==> config.mk <==
export PLATFORM = ihp-sg13g2
export DESIGN_NAME = muldiv_unit_flat
export DESIGN_NICKNAME = d
export VERILOG_FILES = /design/src/rtl/muldiv_if.sv /design/src/rtl/muldiv_unit.sv /design/src/flat_wrapper.sv
export SDC_FILE = /design/constraint.sdc
export NUM_CORES = 1
export LEC_CHECK = 0
export BUFFER_PORTS_ARGS = -buffer_cell sg13g2_buf_2
export CAP_MARGIN = 10
export CELL_PAD_IN_SITES_DETAIL_PLACEMENT = 0
export CELL_PAD_IN_SITES_GLOBAL_PLACEMENT = 1
export CORE_ASPECT_RATIO = 0.8
export CORE_MARGIN = 20
export CORE_UTILIZATION = 44
export CTS_BUF_LIST = sg13g2_buf_2
export DETAILED_ROUTE_END_ITERATION = 10
export GPL_ROUTABILITY_DRIVEN = 0
export PLACE_DENSITY = 0.88
export SETUP_SLACK_MARGIN = 0.02
export SYNTH_ARGS = -nofsm -noshare
export SYNTH_HDL_FRONTEND = slang
export SYNTH_SLANG_ARGS = --single-unit
==> constraint.sdc <==
create_clock -name clk -period 2.02 [get_ports clk]
set_input_delay 0.303 -clock clk [delete_from_list [all_inputs] [get_ports clk]]
set_output_delay 0.303 -clock clk [all_outputs]
set_load 0.05 [all_outputs]
==> src/rtl/muldiv_if.sv <==
// Handshake and operand/result bundle between the register file and muldiv_unit.
// The master drives the request; the slave (the unit) returns the writeback.
interface muldiv_if #(
    parameter int unsigned WIDTH = 32
);
    logic             start;
    logic [1:0]       op;
    logic [WIDTH-1:0] BusA;
    logic [WIDTH-1:0] BusB;
    logic [4:0]       DR_in;
    logic             busy;
    logic             done;
    logic             RW;
    logic [4:0]       DR;
    logic [WIDTH-1:0] Data_out;

    modport master (
        output start, op, BusA, BusB, DR_in,
        input  busy, done, RW, DR, Data_out
    );

    modport slave (
        input  start, op, BusA, BusB, DR_in,
        output busy, done, RW, DR, Data_out
    );
endinterface

==> src/rtl/muldiv_unit.sv <==
// Iterative unsigned multiply/divide unit: shift-add multiply, restoring divide,
// one bit per clock, fixed 33-cycle latency with a registered writeback pulse.
module muldiv_unit #(
    parameter int unsigned WIDTH = 32,
    parameter int unsigned CNT_W = 5
) (
    input logic      clk,
    input logic      rst,
    muldiv_if.slave  bus
);
    typedef enum logic [1:0] {StIdle, StRun, StFinish} state_e;

    state_e               state_q;
    logic [CNT_W-1:0]     cnt_q;
    logic [1:0]           op_q;
    logic [4:0]           dr_q;
    logic [WIDTH-1:0]     a_q;
    logic [WIDTH-1:0]     b_q;
    logic [2*WIDTH-1:0]   acc_q;
    logic                 busy_q;
    logic                 done_q;
    logic [4:0]           dr_out_q;
    logic [WIDTH-1:0]     data_q;

    logic [WIDTH-1:0]     mul_add;
    logic [WIDTH:0]       mul_sum;
    logic [WIDTH:0]       div_part;
    logic [WIDTH:0]       div_trial;
    logic [2*WIDTH-1:0]   acc_step;
    logic [WIDTH-1:0]     a_step;
    logic [WIDTH-1:0]     b_step;

    // acc holds {product_hi, product_lo} for multiply, {remainder, quotient} for divide.
    always_comb begin
        mul_add   = b_q[0] ? a_q : '0;
        mul_sum   = {1'b0, acc_q[2*WIDTH-1:WIDTH]} + {1'b0, mul_add};
        div_part  = {acc_q[2*WIDTH-1:WIDTH], a_q[WIDTH-1]};
        div_trial = div_part - {1'b0, b_q};
        acc_step  = acc_q;
        a_step    = a_q;
        b_step    = b_q;
        if (!op_q[1]) begin
            acc_step = {mul_sum, acc_q[WIDTH-1:1]};
            b_step   = b_q >> 1;
        end else begin
            a_step = a_q << 1;
            if (!div_trial[WIDTH]) begin
                acc_step = {div_trial[WIDTH-1:0], acc_q[WIDTH-2:0], 1'b1};
            end else begin
                acc_step = {div_part[WIDTH-1:0], acc_q[WIDTH-2:0], 1'b0};
            end
        end
    end

    always_ff @(posedge clk) begin
        if (rst) begin
            state_q  <= StIdle;
            cnt_q    <= '0;
            op_q     <= '0;
            dr_q     <= '0;
            a_q      <= '0;
            b_q      <= '0;
            acc_q    <= '0;
            busy_q   <= 1'b0;
            done_q   <= 1'b0;
            dr_out_q <= '0;
            data_q   <= '0;
        end else begin
            unique case (state_q)
                StIdle: begin
                    done_q <= 1'b0;
                    if (bus.start) begin
                        a_q     <= bus.BusA;
                        b_q     <= bus.BusB;
                        op_q    <= bus.op;
                        dr_q    <= bus.DR_in;
                        acc_q   <= '0;
                        cnt_q   <= '0;
                        busy_q  <= 1'b1;
                        state_q <= StRun;
                    end
                end
                StRun: begin
                    acc_q <= acc_step;
                    a_q   <= a_step;
                    b_q   <= b_step;
                    cnt_q <= cnt_q + CNT_W'(1);
                    if (cnt_q == {CNT_W{1'b1}}) begin
                        state_q <= StFinish;
                    end
                end
                StFinish: begin
                    unique case (op_q)
                        2'b00: data_q <= acc_q[WIDTH-1:0];
                        2'b01: data_q <= acc_q[2*WIDTH-1:WIDTH];
                        2'b10: data_q <= acc_q[WIDTH-1:0];
                        2'b11: data_q <= acc_q[2*WIDTH-1:WIDTH];
                        default: data_q <= '0;
                    endcase
                    dr_out_q <= dr_q;
                    done_q   <= 1'b1;
                    busy_q   <= 1'b0;
                    state_q  <= StIdle;
                end
                default: state_q <= StIdle;
            endcase
        end
    end

    assign bus.busy     = busy_q;
    assign bus.done     = done_q;
    assign bus.RW       = done_q;
    assign bus.DR       = dr_out_q;
    assign bus.Data_out = data_q;
endmodule

==> src/flat_wrapper.sv <==
// flat-port wrapper written by rule: the top's interface ports become plain ports
module muldiv_unit_flat 
#(
    parameter int unsigned WIDTH = 32,
    parameter int unsigned CNT_W = 5
)
  (clk, rst, bus_start, bus_op, bus_BusA, bus_BusB, bus_DR_in, bus_busy, bus_done, bus_RW, bus_DR, bus_Data_out);
  muldiv_if #(.WIDTH(WIDTH)) bus_i ();
  input logic clk;
  input logic rst;
  input wire logic [$bits(bus_i.start)-1:0] bus_start;
  input wire logic [$bits(bus_i.op)-1:0] bus_op;
  input wire logic [$bits(bus_i.BusA)-1:0] bus_BusA;
  input wire logic [$bits(bus_i.BusB)-1:0] bus_BusB;
  input wire logic [$bits(bus_i.DR_in)-1:0] bus_DR_in;
  output wire logic [$bits(bus_i.busy)-1:0] bus_busy;
  output wire logic [$bits(bus_i.done)-1:0] bus_done;
  output wire logic [$bits(bus_i.RW)-1:0] bus_RW;
  output wire logic [$bits(bus_i.DR)-1:0] bus_DR;
  output wire logic [$bits(bus_i.Data_out)-1:0] bus_Data_out;
  assign bus_i.start = bus_start;
  assign bus_i.op = bus_op;
  assign bus_i.BusA = bus_BusA;
  assign bus_i.BusB = bus_BusB;
  assign bus_i.DR_in = bus_DR_in;
  assign bus_busy = bus_i.busy;
  assign bus_done = bus_i.done;
  assign bus_RW = bus_i.RW;
  assign bus_DR = bus_i.DR;
  assign bus_Data_out = bus_i.Data_out;
  muldiv_unit #(.WIDTH(WIDTH), .CNT_W(CNT_W)) u_core (.clk(clk), .rst(rst), .bus(bus_i));
endmodule
==> ihp-sg13g2_excerpts/config.mk <==
# Excerpt of ihp-sg13g2/config.mk
# The design's config.mk overrides what is set with ?=.
export DONT_USE_CELLS += \
sg13g2_lgcp_1 \
sg13g2_sighold \
sg13g2_slgcp_1 \
sg13g2_dfrbp_2
export MIN_ROUTING_LAYER    ?= Metal2
export MAX_ROUTING_LAYER    ?= Metal5
==> ihp-sg13g2_excerpts/tech.lef <==
# Excerpt of ihp-sg13g2/lef/sg13g2_tech.lef
LAYER Metal1
  TYPE ROUTING ;
  DIRECTION HORIZONTAL ;
  PITCH 0.42 ;
  WIDTH 0.16 ;
END Metal1
LAYER Metal2
  TYPE ROUTING ;
  DIRECTION VERTICAL ;
  PITCH 0.48 ;
  WIDTH 0.20 ;
END Metal2
LAYER Metal3
  TYPE ROUTING ;
  DIRECTION HORIZONTAL ;
  PITCH 0.42 ;
  WIDTH 0.20 ;
END Metal3
LAYER Metal4
  TYPE ROUTING ;
  DIRECTION VERTICAL ;
  PITCH 0.48 ;
  WIDTH 0.20 ;
END Metal4
LAYER Metal5
  TYPE ROUTING ;
  DIRECTION HORIZONTAL ;
  PITCH 0.42 ;
  WIDTH 0.20 ;
END Metal5
# Excerpt of ihp-sg13g2/lef/sg13g2_stdcell.lef
SITE CoreSite
  CLASS CORE ;
  SIZE 0.48 BY 3.78 ;
END CoreSite
==> ihp-sg13g2_excerpts/setRC.tcl <==
# Excerpt of ihp-sg13g2/setRC.tcl
# kohm/um and pF/um, for estimates until the routed wires are extracted.
set_layer_rc -layer Metal2 -resistance 2.53519E-03 -capacitance 1.69121E-04
set_layer_rc -layer Metal3 -resistance 1.54329E-03 -capacitance 1.82832E-04
set_layer_rc -layer Metal4 -resistance 6.31424E-04 -capacitance 1.66454E-04
set_layer_rc -layer Metal5 -resistance 6.84051E-04 -capacitance 8.57431E-05
set_wire_rc -signal -resistance 2.07259E-03 -capacitance 1.73072E-04
set_wire_rc -clock -resistance 2.48603E-03 -capacitance 1.44812E-04
==> ihp-sg13g2_excerpts/cells.lib <==
/* Excerpt of the cell library that the flow read, with its values unchanged. Cells: for some kinds
   of gate, the type with the most instances after synthesis (run 1). It also covers part of the
   worst setup path after synthesis (run 1). Some of that path's arcs have their delay table, with
   only the index points near the path's slews and loads. Where several tables fit an arc's edges,
   the slowest sets its delay; tables that set no delay on this path are left out. The other tables
   are samples, cut to their first index points. Everything else is left out. */
/* ihp-sg13g2/lib/sg13g2_stdcell_typ_1p20V_25C.lib */
library (sg13g2_stdcell_typ_1p20V_25C) {
  delay_model : table_lookup;
  capacitive_load_unit (1,pf);
  leakage_power_unit : "1pW";
  time_unit : "1ns";
  voltage_unit : "1V";
  nom_temperature : 25;
  nom_voltage : 1.2;
  operating_conditions (sg13g2_stdcell_typ_1p20V_25C) {
    process : 1;
    temperature : 25;
    voltage : 1.2;
  }
  lu_table_template (TIMING_DELAY_7x7ds1) {
    variable_1 : input_net_transition;
    variable_2 : total_output_net_capacitance;
  }
  power_lut_template (passive_POWER_7x1ds1) {
    variable_1 : input_transition_time;
  }
  cell (sg13g2_a21oi_1) {
    area : 9.072;
    cell_leakage_power : 114.477;
    pin (Y) {
      direction : "output";
      function : "!((A1*A2)+B1)";
    }
    pin (A1) {
      direction : "input";
      capacitance : 0.00301392;
      rise_capacitance : 0.00298592;
      fall_capacitance : 0.00304192;
    }
    pin (A2) {
      direction : "input";
      capacitance : 0.00304949;
      rise_capacitance : 0.00309582;
      fall_capacitance : 0.00300316;
    }
    pin (B1) {
      direction : "input";
      capacitance : 0.00287829;
      rise_capacitance : 0.0029488;
      fall_capacitance : 0.00280779;
    }
  }
  cell (sg13g2_buf_4) {
    area : 14.5152;
    pin (X) {
      direction : "output";
      function : "A";
      timing () {
        related_pin : "A";
        timing_sense : positive_unate;
        timing_type : combinational;
        cell_rise (TIMING_DELAY_7x7ds1) {
          index_1 ("0.0966, 0.174");
          index_2 ("0.001, 0.0936, 0.156");
          values ( \
            "0.112562, 0.189354, 0.233147", \
            "0.142069, 0.221334, 0.264958" \
          );
        }
      }
    }
    pin (A) {
      direction : "input";
      capacitance : 0.00370215;
      rise_capacitance : 0.0038592;
      fall_capacitance : 0.00354511;
    }
  }
  cell (sg13g2_dfrbpq_1) {
    area : 48.9888;
    cell_leakage_power : 510.516;
    pin (Q) {
      direction : "output";
      function : "IQ";
      timing () {
        related_pin : "CLK";
        timing_sense : non_unate;
        timing_type : rising_edge;
        cell_rise (TIMING_DELAY_7x7ds1) {
          index_1 ("0.0186, 0.0966");
          index_2 ("0.001, 0.0234");
          values ( \
            "0.156312, 0.221556", \
            "0.193883, 0.259702" \
          );
        }
      }
    }
    pin (CLK) {
      direction : "input";
      capacitance : 0.00276968;
      rise_capacitance : 0.00296935;
      fall_capacitance : 0.00253673;
      internal_power () {
        rise_power (passive_POWER_7x1ds1) {
          index_1 ("0.0186, 0.0966");
          values ( \
            "0.0110468, 0.0106605" \
          );
        }
      }
    }
    pin (D) {
      direction : "input";
      capacitance : 0.00141962;
      rise_capacitance : 0.00140953;
      fall_capacitance : 0.00142972;
    }
    pin (RESET_B) {
      direction : "input";
      capacitance : 0.00508666;
      rise_capacitance : 0.00509659;
      fall_capacitance : 0.00507838;
    }
    ff (IQ,IQN) {
      clear : "RESET_B'";
      clocked_on : "CLK";
      next_state : "D";
    }
  }
  cell (sg13g2_nand2_1) {
    area : 7.2576;
    cell_leakage_power : 81.2456;
    pin (Y) {
      direction : "output";
      function : "!(A*B)";
    }
    pin (A) {
      direction : "input";
      capacitance : 0.00288593;
      rise_capacitance : 0.00292764;
      fall_capacitance : 0.00284422;
    }
    pin (B) {
      direction : "input";
      capacitance : 0.00297812;
      rise_capacitance : 0.00309603;
      fall_capacitance : 0.0028602;
    }
  }
  cell (sg13g2_nor2_1) {
    area : 7.2576;
    cell_leakage_power : 82.9235;
    pin (Y) {
      direction : "output";
      function : "!(A+B)";
    }
    pin (A) {
      direction : "input";
      capacitance : 0.00304068;
      rise_capacitance : 0.00301218;
      fall_capacitance : 0.00306918;
    }
    pin (B) {
      direction : "input";
      capacitance : 0.00291906;
      rise_capacitance : 0.00299277;
      fall_capacitance : 0.00284534;
    }
  }
  cell (sg13g2_nor2b_2) {
    area : 12.7008;
    pin (Y) {
      direction : "output";
      function : "!(A+!B_N)";
      timing () {
        related_pin : "B_N";
        timing_sense : positive_unate;
        timing_type : combinational;
        cell_rise (TIMING_DELAY_7x7ds1) {
          index_1 ("0.0186, 0.0966, 0.174");
          index_2 ("0.001, 0.0468, 0.078");
          values ( \
            "0.0785573, 0.213982, 0.30378", \
            "0.116584, 0.252127, 0.34221", \
            "0.14183, 0.278166, 0.368214" \
          );
        }
      }
    }
    pin (A) {
      direction : "input";
      capacitance : 0.00567165;
      rise_capacitance : 0.00582798;
      fall_capacitance : 0.00551533;
    }
    pin (B_N) {
      direction : "input";
      capacitance : 0.00268047;
      rise_capacitance : 0.00272502;
      fall_capacitance : 0.00263592;
    }
  }
  cell (sg13g2_o21ai_1) {
    area : 9.072;
    pin (Y) {
      direction : "output";
      function : "!((A1+A2)*B1)";
      timing () {
        related_pin : "B1";
        timing_sense : negative_unate;
        timing_type : combinational;
        when : "(!A1 * A2)";
        cell_rise (TIMING_DELAY_7x7ds1) {
          index_1 ("0.0186, 0.0966");
          index_2 ("0.001, 0.0234, 0.039");
          values ( \
            "0.0262113, 0.103863, 0.156151", \
            "0.049992, 0.147256, 0.200681" \
          );
        }
      }
    }
    pin (A1) {
      direction : "input";
      capacitance : 0.00337155;
      rise_capacitance : 0.00346418;
      fall_capacitance : 0.00327892;
    }
    pin (A2) {
      direction : "input";
      capacitance : 0.0033406;
      rise_capacitance : 0.00352754;
      fall_capacitance : 0.00315366;
    }
    pin (B1) {
      direction : "input";
      capacitance : 0.00320963;
      rise_capacitance : 0.00329962;
      fall_capacitance : 0.00311964;
    }
  }
  cell (sg13g2_or3_2) {
    area : 14.5152;
    pin (X) {
      direction : "output";
      function : "(A+B+C)";
      timing () {
        related_pin : "A";
        timing_sense : positive_unate;
        timing_type : combinational;
        cell_rise (TIMING_DELAY_7x7ds1) {
          index_1 ("0.0186, 0.0966");
          index_2 ("0.001, 0.0468, 0.078");
          values ( \
            "0.0744687, 0.148126, 0.192053", \
            "0.118245, 0.192609, 0.236409" \
          );
        }
      }
    }
    pin (A) {
      direction : "input";
      capacitance : 0.00258569;
      rise_capacitance : 0.00259398;
      fall_capacitance : 0.00257739;
    }
    pin (B) {
      direction : "input";
      capacitance : 0.00252154;
      rise_capacitance : 0.00255633;
      fall_capacitance : 0.00248675;
    }
    pin (C) {
      direction : "input";
      capacitance : 0.00239671;
      rise_capacitance : 0.002495;
      fall_capacitance : 0.00229842;
    }
  }
}
* The excerpt's cells in the synthesized netlist (run 1)
** Instances and area
- nand2_1 :: count 252, area 1828.9 µm²
- a21oi_1 :: count 247, area 2240.8 µm²
- dfrbpq_1 :: count 181, area 8867.0 µm²
- nor2_1 :: count 181, area 1313.6 µm²
- o21ai_1 :: count 107, area 970.7 µm²
- buf_4 :: count 15, area 217.7 µm²
- or3_2 :: count 1, area 14.5 µm²
- nor2b_2 :: count 1, area 12.7 µm²
- types not in the excerpt (30) :: count 992, area 10535.5 µm²
- total :: count 1977, area 26001.4 µm²

* Worst setup path after synthesis (run 1), arc by arc
OpenSTA, ideal clock, no wires.
** Launch
- Kind :: register -> register
- Launch clock arrival :: 0.0000 ns
** Arc by arc
- dfrbpq_1 :: arc CLK to Q, transitions rise to rise, input slew 0.0000 ns, fanout 1, output load 0.0087 pF, arc delay 0.1698 ns
- buf_8 :: arc A to X, transitions rise to rise, input slew 0.0467 ns, fanout 3, output load 0.0140 pF, arc delay 0.0746 ns
- nor2b_2 :: arc B_N to Y, transitions rise to rise, input slew 0.0220 ns, fanout 3, output load 0.0111 pF, arc delay 0.1101 ns
- a221oi_1 :: arc B1 to Y, transitions rise to fall, input slew 0.0665 ns, fanout 1, output load 0.0036 pF, arc delay 0.0766 ns
- buf_4 :: arc A to X, transitions fall to fall, input slew 0.0703 ns, fanout 4, output load 0.0145 pF, arc delay 0.0967 ns
- nor4_2 :: arc C to Y, transitions fall to rise, input slew 0.0279 ns, fanout 4, output load 0.0148 pF, arc delay 0.1774 ns
- nor2_2 :: arc B to Y, transitions rise to fall, input slew 0.1859 ns, fanout 3, output load 0.0111 pF, arc delay 0.0794 ns
- o21ai_1 :: arc B1 to Y, transitions fall to rise, input slew 0.0555 ns, fanout 3, output load 0.0090 pF, arc delay 0.0685 ns
- nand3_1 :: arc A to Y, transitions rise to fall, input slew 0.1245 ns, fanout 1, output load 0.0036 pF, arc delay 0.0928 ns
- buf_4 :: arc A to X, transitions fall to fall, input slew 0.0718 ns, fanout 4, output load 0.0114 pF, arc delay 0.0952 ns
- a221oi_1 :: arc B1 to Y, transitions fall to rise, input slew 0.0257 ns, fanout 1, output load 0.0039 pF, arc delay 0.1235 ns
- buf_4 :: arc A to X, transitions rise to rise, input slew 0.1193 ns, fanout 6, output load 0.0186 pF, arc delay 0.1359 ns
- or3_2 :: arc A to X, transitions rise to rise, input slew 0.0399 ns, fanout 1, output load 0.0087 pF, arc delay 0.0989 ns
- buf_8 :: arc A to X, transitions rise to rise, input slew 0.0353 ns, fanout 9, output load 0.0415 pF, arc delay 0.0799 ns
- and2_2 :: arc B to X, transitions rise to rise, input slew 0.0346 ns, fanout 2, output load 0.0113 pF, arc delay 0.1108 ns
- buf_8 :: arc A to X, transitions rise to rise, input slew 0.0421 ns, fanout 10, output load 0.0285 pF, arc delay 0.0780 ns
- and3_1 :: arc B to X, transitions rise to rise, input slew 0.0287 ns, fanout 1, output load 0.0035 pF, arc delay 0.1116 ns
- o21ai_1 :: arc A2 to Y, transitions rise to fall, input slew 0.0352 ns, fanout 1, output load 0.0029 pF, arc delay 0.0526 ns
- a221oi_1 :: arc B1 to Y, transitions fall to rise, input slew 0.0421 ns, fanout 1, output load 0.0014 pF, arc delay 0.1072 ns
** At the end point
- Arrival :: 1.9396 ns
- Data required time :: 1.8818 ns
- Slack :: -0.0578 ns

==> results of run 1 <==
-- cells in the final DEF (no fill, tap or decap), types with 3 or more instances in the layout --
master,Yosys,final
mux2_1,68,68
and4_1,8,8
or2_1,19,19
nor3_1,23,21
nand3_1,60,60
and3_1,15,15
nand2_2,1,3
nor2_2,1,3
tiehi,1,181
nand2b_1,38,37
xnor2_1,83,83
a21o_1,21,21
nor2b_1,46,45
dfrbpq_1,181,173
a221oi_1,37,37
or3_1,12,11
xor2_1,21,21
a22oi_1,116,116
and2_1,32,32
nand4_1,23,23
a21oi_1,247,237
nor2_1,181,179
nand2_1,252,250
inv_1,97,106
a21oi_2,2,12
buf_8,14,24
buf_4,15,6
inv_2,2,4
buf_1,172,417
o21ai_1,107,107
nand3b_1,4,4
or4_1,7,7
dfrbpq_2,0,8
dlygate4sd3_1,0,10
nor4_1,11,8
nor4_2,5,8
buf_2,52,224
-- worst max-delay path by stage --
stage,endpoint,start,slack [ns]
after floorplan,u_core.acc_q[58]$_SDFFE_PP0P_,u_core.b_q[0]$_SDFFE_PP0P_,-0.03
after global placement,u_core.acc_q[55]$_SDFFE_PP0P_,u_core.b_q[0]$_SDFFE_PP0P_,-0.23
after detailed placement,u_core.acc_q[55]$_SDFFE_PP0P_,u_core.b_q[0]$_SDFFE_PP0P_,-0.31
after CTS,u_core.acc_q[55]$_SDFFE_PP0P_,u_core.b_q[0]$_SDFFE_PP0P_,-0.20
after global routing,u_core.acc_q[55]$_SDFFE_PP0P_,u_core.b_q[0]$_SDFFE_PP0P_,-0.41
final,u_core.acc_q[59]$_SDFFE_PP0P_,u_core.b_q[0]$_SDFFE_PP0P_,-0.32
-- per-layer routing --
layer   vias to the layer above  wire length, um  GRT usage
Metal5                        -                8          0
Metal2                     6986            32200      0.248
Metal3                      602            29600      0.173
Metal1                     7878                -          -
Metal4                        2             3450    0.00322
-- power groups by stage --
| stage | Sequential (mW) | Clock (mW) | Combinational, mW |
|---|---|---|---|
| finish | 5.04 | 1.42 | 2.12 |
| floorplan | 5.07 | 0 | 1.35 |
| CTS | 5.04 | 1.43 | 1.97 |
| global placement | 5.14 | 0 | 1.78 |
| global route | 5.04 | 1.59 | 2.31 |
| detailed placement | 5.14 | 0 | 1.83 |
-- stage by stage --
step | utilization | power (mW) | hold WS [ns] | instances | setup slack (ns)
2_1_floorplan | - | 6.41 | 0.277 | 2157 | -0.0289
3_3_place_gp | 0.515 | 6.92 | 0.289 | 2460 | -0.227
3_5_place_dp | 0.515 | 6.97 | 0.289 | 2460 | -0.314
4_1_cts | 0.537 | 8.44 | 0.0162 | 2578 | -0.202
5_1_grt | 0.544 | 8.93 | 0.00406 | 2598 | -0.415
6_report | 0.544 | 8.58 | 0.0700 | 2598 | -0.322
-- timing repair --
item	in CTS	in global routing
setup buffers	52	21
hold buffers	7	3
gates resized for setup	41	32
endpoints found under the setup margin	33	33
pin swaps	51	76
hold endpoints to repair	7	3
-- Yosys cell counts, drive strengths merged --
| master | n |
|---|---|
| buf | 253 |
| nand2 | 253 |
| a21oi | 249 |
| nor2 | 182 |
| dfrbpq | 181 |
| a22oi | 116 |
| o21ai | 107 |
| inv | 99 |
| xnor2 | 83 |
| mux2 | 68 |
| nand3 | 60 |
| nor2b | 47 |
| nand2b | 38 |
| a221oi | 37 |
| and2 | 33 |
| nand4 | 23 |
| nor3 | 23 |
| a21o | 21 |
| xor2 | 21 |
| or2 | 19 |
| nor4 | 16 |
| and3 | 15 |
| or3 | 13 |
| and4 | 8 |
| or4 | 7 |
| nand3b | 4 |
| tiehi | 1 |
-- layout make-up --
cell class                 instances  area share
timing repair buffer             634       0.177
clock inverter                    11     0.00192
sequential                       181       0.285
tie                              181      0.0421
multi-input combinational       1443       0.463
inverter                          99      0.0175
clock buffer                      49      0.0142
-- critical path: stages (launching register included) --
cell,delay (ns)
dfrbpq_2,0.25
buf_2,0.10
buf_8,0.08
buf_8,0.08
nand2_1,0.07
a221oi_1,0.20
a21oi_1,0.08
buf_1,0.08
a221oi_1,0.19
a21o_1,0.19
a221oi_1,0.07
buf_1,0.13
a21oi_2,0.10
buf_2,0.11
a21oi_1,0.06
o21ai_1,0.10
nand4_1,0.19
a21oi_1,0.12
-- logic make-up after synthesis --
group / count (synthesis) / synth area share
other: 1 / 0.000279
AO/OA/AOI/OAI: 530 / 0.204
XOR/XNOR: 104 / 0.0581
flip-flops: 181 / 0.341
buffers and inverters: 352 / 0.108
AND/OR/NAND/NOR: 741 / 0.241
multiplexers: 68 / 0.0475
-- state kept, by name, indices dropped and copies added, names as in the netlist --
register	flops
u_core.cnt_q	5
u_core.acc_q	64
u_core.bus.DR	5
u_core.a_q	32
u_core.bus.RW	1
u_core.dr_q	5
u_core.bus.Data_out	32
u_core.b_q	32
u_core.bus.busy	1
u_core.op_q	2
u_core.state_q	2
==> summary.txt, run 1 <==
Timing
  • Minimum clock period: about 2.3 ns
  • Setup WS post-layout: -0.322 ns
  • Fmax: around 0.43 GHz
  • Max-fanout violation count: 1
  • Worst-Margin Slew: approximately 0.57 ns
  • Clk_skew: about 0.032 ns
  • RSZ-0062 raised after global routing: true
  • Final hold vios: 0
  • # setup viols final: 33
  • Slew Limit Fails: 0
  • Final period util: 1.16
  • Slew margin rel.: 0.772
  • Final setup TNS: -5.39 ns

CTS
  • Clock Tree Root: buf_2
  • Max Buffers Root-to-Sink: 3
  • CTS Sinks: roughly 180
  • Worst skew pair latency: 0.48 ns
  • H-tree level count: 5
  • Number of CTS-inserted buffers: between 40 and 50
  • CTS tree: done
  • Reg clk slew, reported paths: approximately 0.090 ns

Final layout
  • Area delta synth->final: 20.0%
  • Multi-input gate area: between 0.01 and 0.015 mm^2
  • Share of post-route cells with drive strength above 1: 0.116
  • Fin area: between 0.03 and 0.04 mm^2
  • N_diodes: 0
  • # fillers: 3425
  • Nets: about 2700
  • FF+latch area: about 0.009 mm^2

Routing
  • Final wirelength: 65.2 mm
  • Antenna Nets Post-Route: 0
  • Drt via density: around 6
  • Residual DRC: 0
  • Vias: 15500
  • Drt wl/cell: about 25 um
  • TritonRoute pass-1 iters: 4
  • Initial drt markers: slightly below 900

Die
  • DIE WIDTH: 312 um
  • Die height: around 260 um
  • Core ar.: roughly 0.057 mm^2
  • Initial core utilization: 0.453
  • Full die area: roughly 0.080 mm^2
  • Num ports: around 110
  • FP Rows: between 50 and 60
  • Tap Count: 0

Place
  • PortBufs: about 110
  • DPL Wire Length: between 50 and 60 mm
  • Placed Area: a little under 0.03 mm^2

Power and ir drop
  • Power per cell area: 275 mW/mm^2
  • Power Internal: about 6.4 mW
  • Switching Fraction: 0.253
  • Maximum vdd drop: 0.00608 V
  • Flop pwr share: 0.588
  • Clock Power Share: 0.165
  • Switching power: between 2 and 2.5 mW
  • Combinational Power Share: 0.247
  • Pleak: roughly 1800 nW

Hold path
  • Hold Path Stages: 5
  • Min-delay src: bus_BusB[19]
  • Worst Hold Class: in -> reg
  • Hold Crit Endpoint: u_core.b_q[19]$_SDFFE_PP0P_

Yosys
  • Post-synth top area cell: dfrbpq_1
  • Synth area leaders: dfrbpq_1, a21oi_1, nand2_1
  • Top-area cell type share of the netlist area: 0.341
  • Mapped Area: approximately 0.026 mm^2
  • Total number of yosys warnings: 1
  • Unique masters post-synth: 38
  • Synthesized instance count: between 1500 and 2000
  • Register area share after synthesis: 0.341
  • Avg Inst Size Synth: about 13 um^2
  • Synth Register Bits: ~180

Critical path
  • Crit path max fanout: 7
  • Worst R2R Setup Slack: -0.32 ns
  • RR Startpoint: u_core.b_q[0]$_SDFFE_PP0P_
  • Crit path DAT: between 2 and 3 ns
  • Worst Setup End Kind: register
  • Worst r2r path cells: 17
  • Critical path data required time: roughly 2.4 ns
  • CP Class: reg -> reg
  • R2r endpoint: u_core.acc_q[59]$_SDFFE_PP0P_
  • CP startpoint kind: register

GRT
  • GRT Total Usage: 0.104
  • Initial antenna violation count: 1
  • Total grt overflow: 0
  • Largest net degree at the start of global routing: 17
  • Number of global-route vias before repair: roughly 15000
  • First-pass GRT wire length: 100 mm

Job
  • Max capacitance violation total: 0

Outcome
  • Status: complete, but fails checks
  • Failing checks: max-fanout violations, negative setup slack
(Power assumes the default switching activity.)
==> inputs of run 2 (changes only) <==
RECOVER_POWER = 25   (was default)
==> summary.txt, run 2 (synthesis gave the netlist of run 1 again) <==
Outcome
  • Status: complete, but fails checks
  • Failing checks: max-fanout violations, negative setup slack

Job
  • Max capacitance violation total: 0

Final layout
  • Share of post-route cells with drive strength above 1: 0.103
  • FF+latch area: slightly below 0.009 mm^2
  • Area delta synth->final: 19.8%
  • Multi-input gate area: between 0.01 and 0.015 mm^2
  • # fillers: between 3000 and 4000
  • Finished Layout Cells: ~2600
  • Final core occ: 0.543
  • N_diodes: 0
  • Fin area: between 0.03 and 0.04 mm^2
  • Commonest non-fill, non-tap cell in the layout: buf_1
  • Most frequent cells in the layout: buf_1, nand2_1, a21oi_1, buf_2, tiehi
  • Max reg flops: 64
  • Nets: 2663
  • Most flops, register: u_core.acc_q

CTS
  • CTS Sinks: between 150 and 200
  • CTS tree: done
  • Max Buffers Root-to-Sink: 3
  • Reg clk slew, reported paths: ~0.09 ns
  • Clock Tree Root: buf_2
  • Worst skew pair latency: approximately 0.48 ns
  • H-tree level count: 5
  • Number of CTS-inserted buffers: between 40 and 50

Power and ir drop
  • Power per cell area: about 280 mW/mm^2
  • Flop pwr share: 0.587
  • Maximum vdd drop: slightly above 0.006 V
  • Combinational Power Share: 0.247
  • Switching Fraction: 0.254
  • Total power: approximately 8.6 mW
  • Clock Power Share: 0.166
  • Power Internal: 6.41 mW
  • Switching power: 2.18 mW
  • Pleak: between 1500 and 2000 nW

Routing
  • Drt wl/cell: 25.1 um
  • Vias: 15500
  • TritonRoute pass-1 iters: 5
  • Initial drt markers: between 800 and 900
  • Residual DRC: 0
  • Drt via density: around 6.0
  • Final wirelength: between 60 and 70 mm
  • Antenna Nets Post-Route: 0

Critical path
  • Crit path cell chain: buf_2, buf_8, buf_8, nand2_1, a221oi_1, a21oi_1, buf_1, a221oi_1, a21o_1, a221oi_1, buf_1, a21oi_2, buf_2, a21oi_1, o21ai_1, nand4_1, a21oi_1
  • CP Class: reg -> reg
  • Crit path max fanout: 7
  • Worst r2r path cells: 17
  • CP startpoint kind: register
  • Worst Setup End Kind: register
  • Critical Path Max Stage Delay: 0.25 ns
  • Crit-path slowest cell: dfrbpq_2
  • Critical path data required time: 2.37 ns
  • Crit path DAT: 2.68 ns

Timing
  • Max-fanout violation count: 1
  • Final hold vios: 0
  • Clk_skew: 0.0351 ns
  • Worst-Margin Slew: 0.567 ns
  • Slew Limit Fails: 0
  • Minimum clock period: around 2.3 ns
  • RSZ-0062 raised after global routing: true
  • # setup viols final: 33
  • Fmax: ~0.43 GHz
  • Final period util: 1.15
  • Setup WS post-layout: -0.308 ns
  • Slew margin rel.: 0.774

Hold path
  • Hold Path Stages: 5
  • Worst Hold Class: in -> reg

Die
  • Num ports: around 110
  • FP Rows: 56
  • Die height: between 200 and 300 um
  • Core ar.: approximately 0.057 mm^2
  • Tap Count: 0
  • DIE WIDTH: 312 um
  • Initial core utilization: 0.453
  • Full die area: about 0.08 mm^2

Place
  • Pre-CTS setup slack: -0.314 ns
  • Placed insts: about 2500
  • Placed Area: approximately 0.030 mm^2
  • PortBufs: roughly 110
  • DPL Wire Length: between 50 and 60 mm

GRT
  • First-pass GRT wire length: about 100 mm
  • Total grt overflow: 0
  • Initial antenna violation count: 1
  • Number of global-route vias before repair: ~15000
  • Largest net degree at the start of global routing: 17
  • GRT Total Usage: 0.104
## run 2: cell type report
type / instances / share of cell area
clock buffer: 49 / 0.0143
clock inverter: 11 / 0.00192
inverter: 99 / 0.0175
multi-input combinational: 1443 / 0.464
sequential: 181 / 0.285
tie: 181 / 0.0422
timing repair buffer: 634 / 0.175
## run 2: critical path, delay by kind of cell, from the launching register on
kind / cells / cell delay (ns)
compound gates: 9 / 1.12
buf+inv: 6 / 0.58
flops: 1 / 0.25
simple gates: 2 / 0.25
## run 2: power groups by stage
stage	sequential, mW	combinational [mW]	clock, mW
floorplan	5.07	1.35	0
global placement	5.14	1.78	0
detailed placement	5.14	1.83	0
CTS	5.04	1.97	1.43
global route	5.04	2.31	1.59
finish	5.04	2.12	1.42
## run 2: path summary, 6_finish.rpt
check / slack (ns) / startpoint / endpoint
worst max-delay path: -0.31 / u_core.b_q[0]$_SDFFE_PP0P_ / u_core.acc_q[59]$_SDFFE_PP0P_
worst min-delay path: 0.06 / bus_BusA[5] / u_core.a_q[5]$_SDFFE_PP0P_
worst max register to register: -0.31 / u_core.b_q[0]$_SDFFE_PP0P_ / u_core.acc_q[59]$_SDFFE_PP0P_
worst min register to register: 0.31 / u_core.dr_q[4]$_SDFFE_PP0P_ / u_core.bus.DR[4]$_SDFFE_PP0P_
## run 2: timing repair
| action | in CTS | in global routing |
|---|---|---|
| hold endpoints to repair | 7 | 3 |
| gates resized for setup | 41 | 32 |
| gates cloned | 0 | 0 |
| pin swaps | 51 | 76 |
| setup buffers | 52 | 21 |
| hold buffers | 7 | 3 |
| setup endpoints to repair | 33 | 33 |
## run 2: per-stage QoR
| stage | setup TNS [ns] | hold slack (ns) |
|---|---|---|
| after floorplan | -0.0333 | 0.277 |
| after global placement | -3.68 | 0.289 |
| after detailed placement | -5.43 | 0.289 |
| after CTS | -4.71 | 0.0162 |
| after global routing | -10.91 | 0.00406 |
| final | -5.32 | 0.0649 |
## run 2: routing by layer
layer / vias to the layer above / GRT usage / routed length [um]
Metal2: 6995 / 0.248 / 32100
Metal4: 6 / 0.00322 / 3580
Metal3: 627 / 0.173 / 29600
Metal1: 7873 / - / -
Metal5: - / 0 / 56
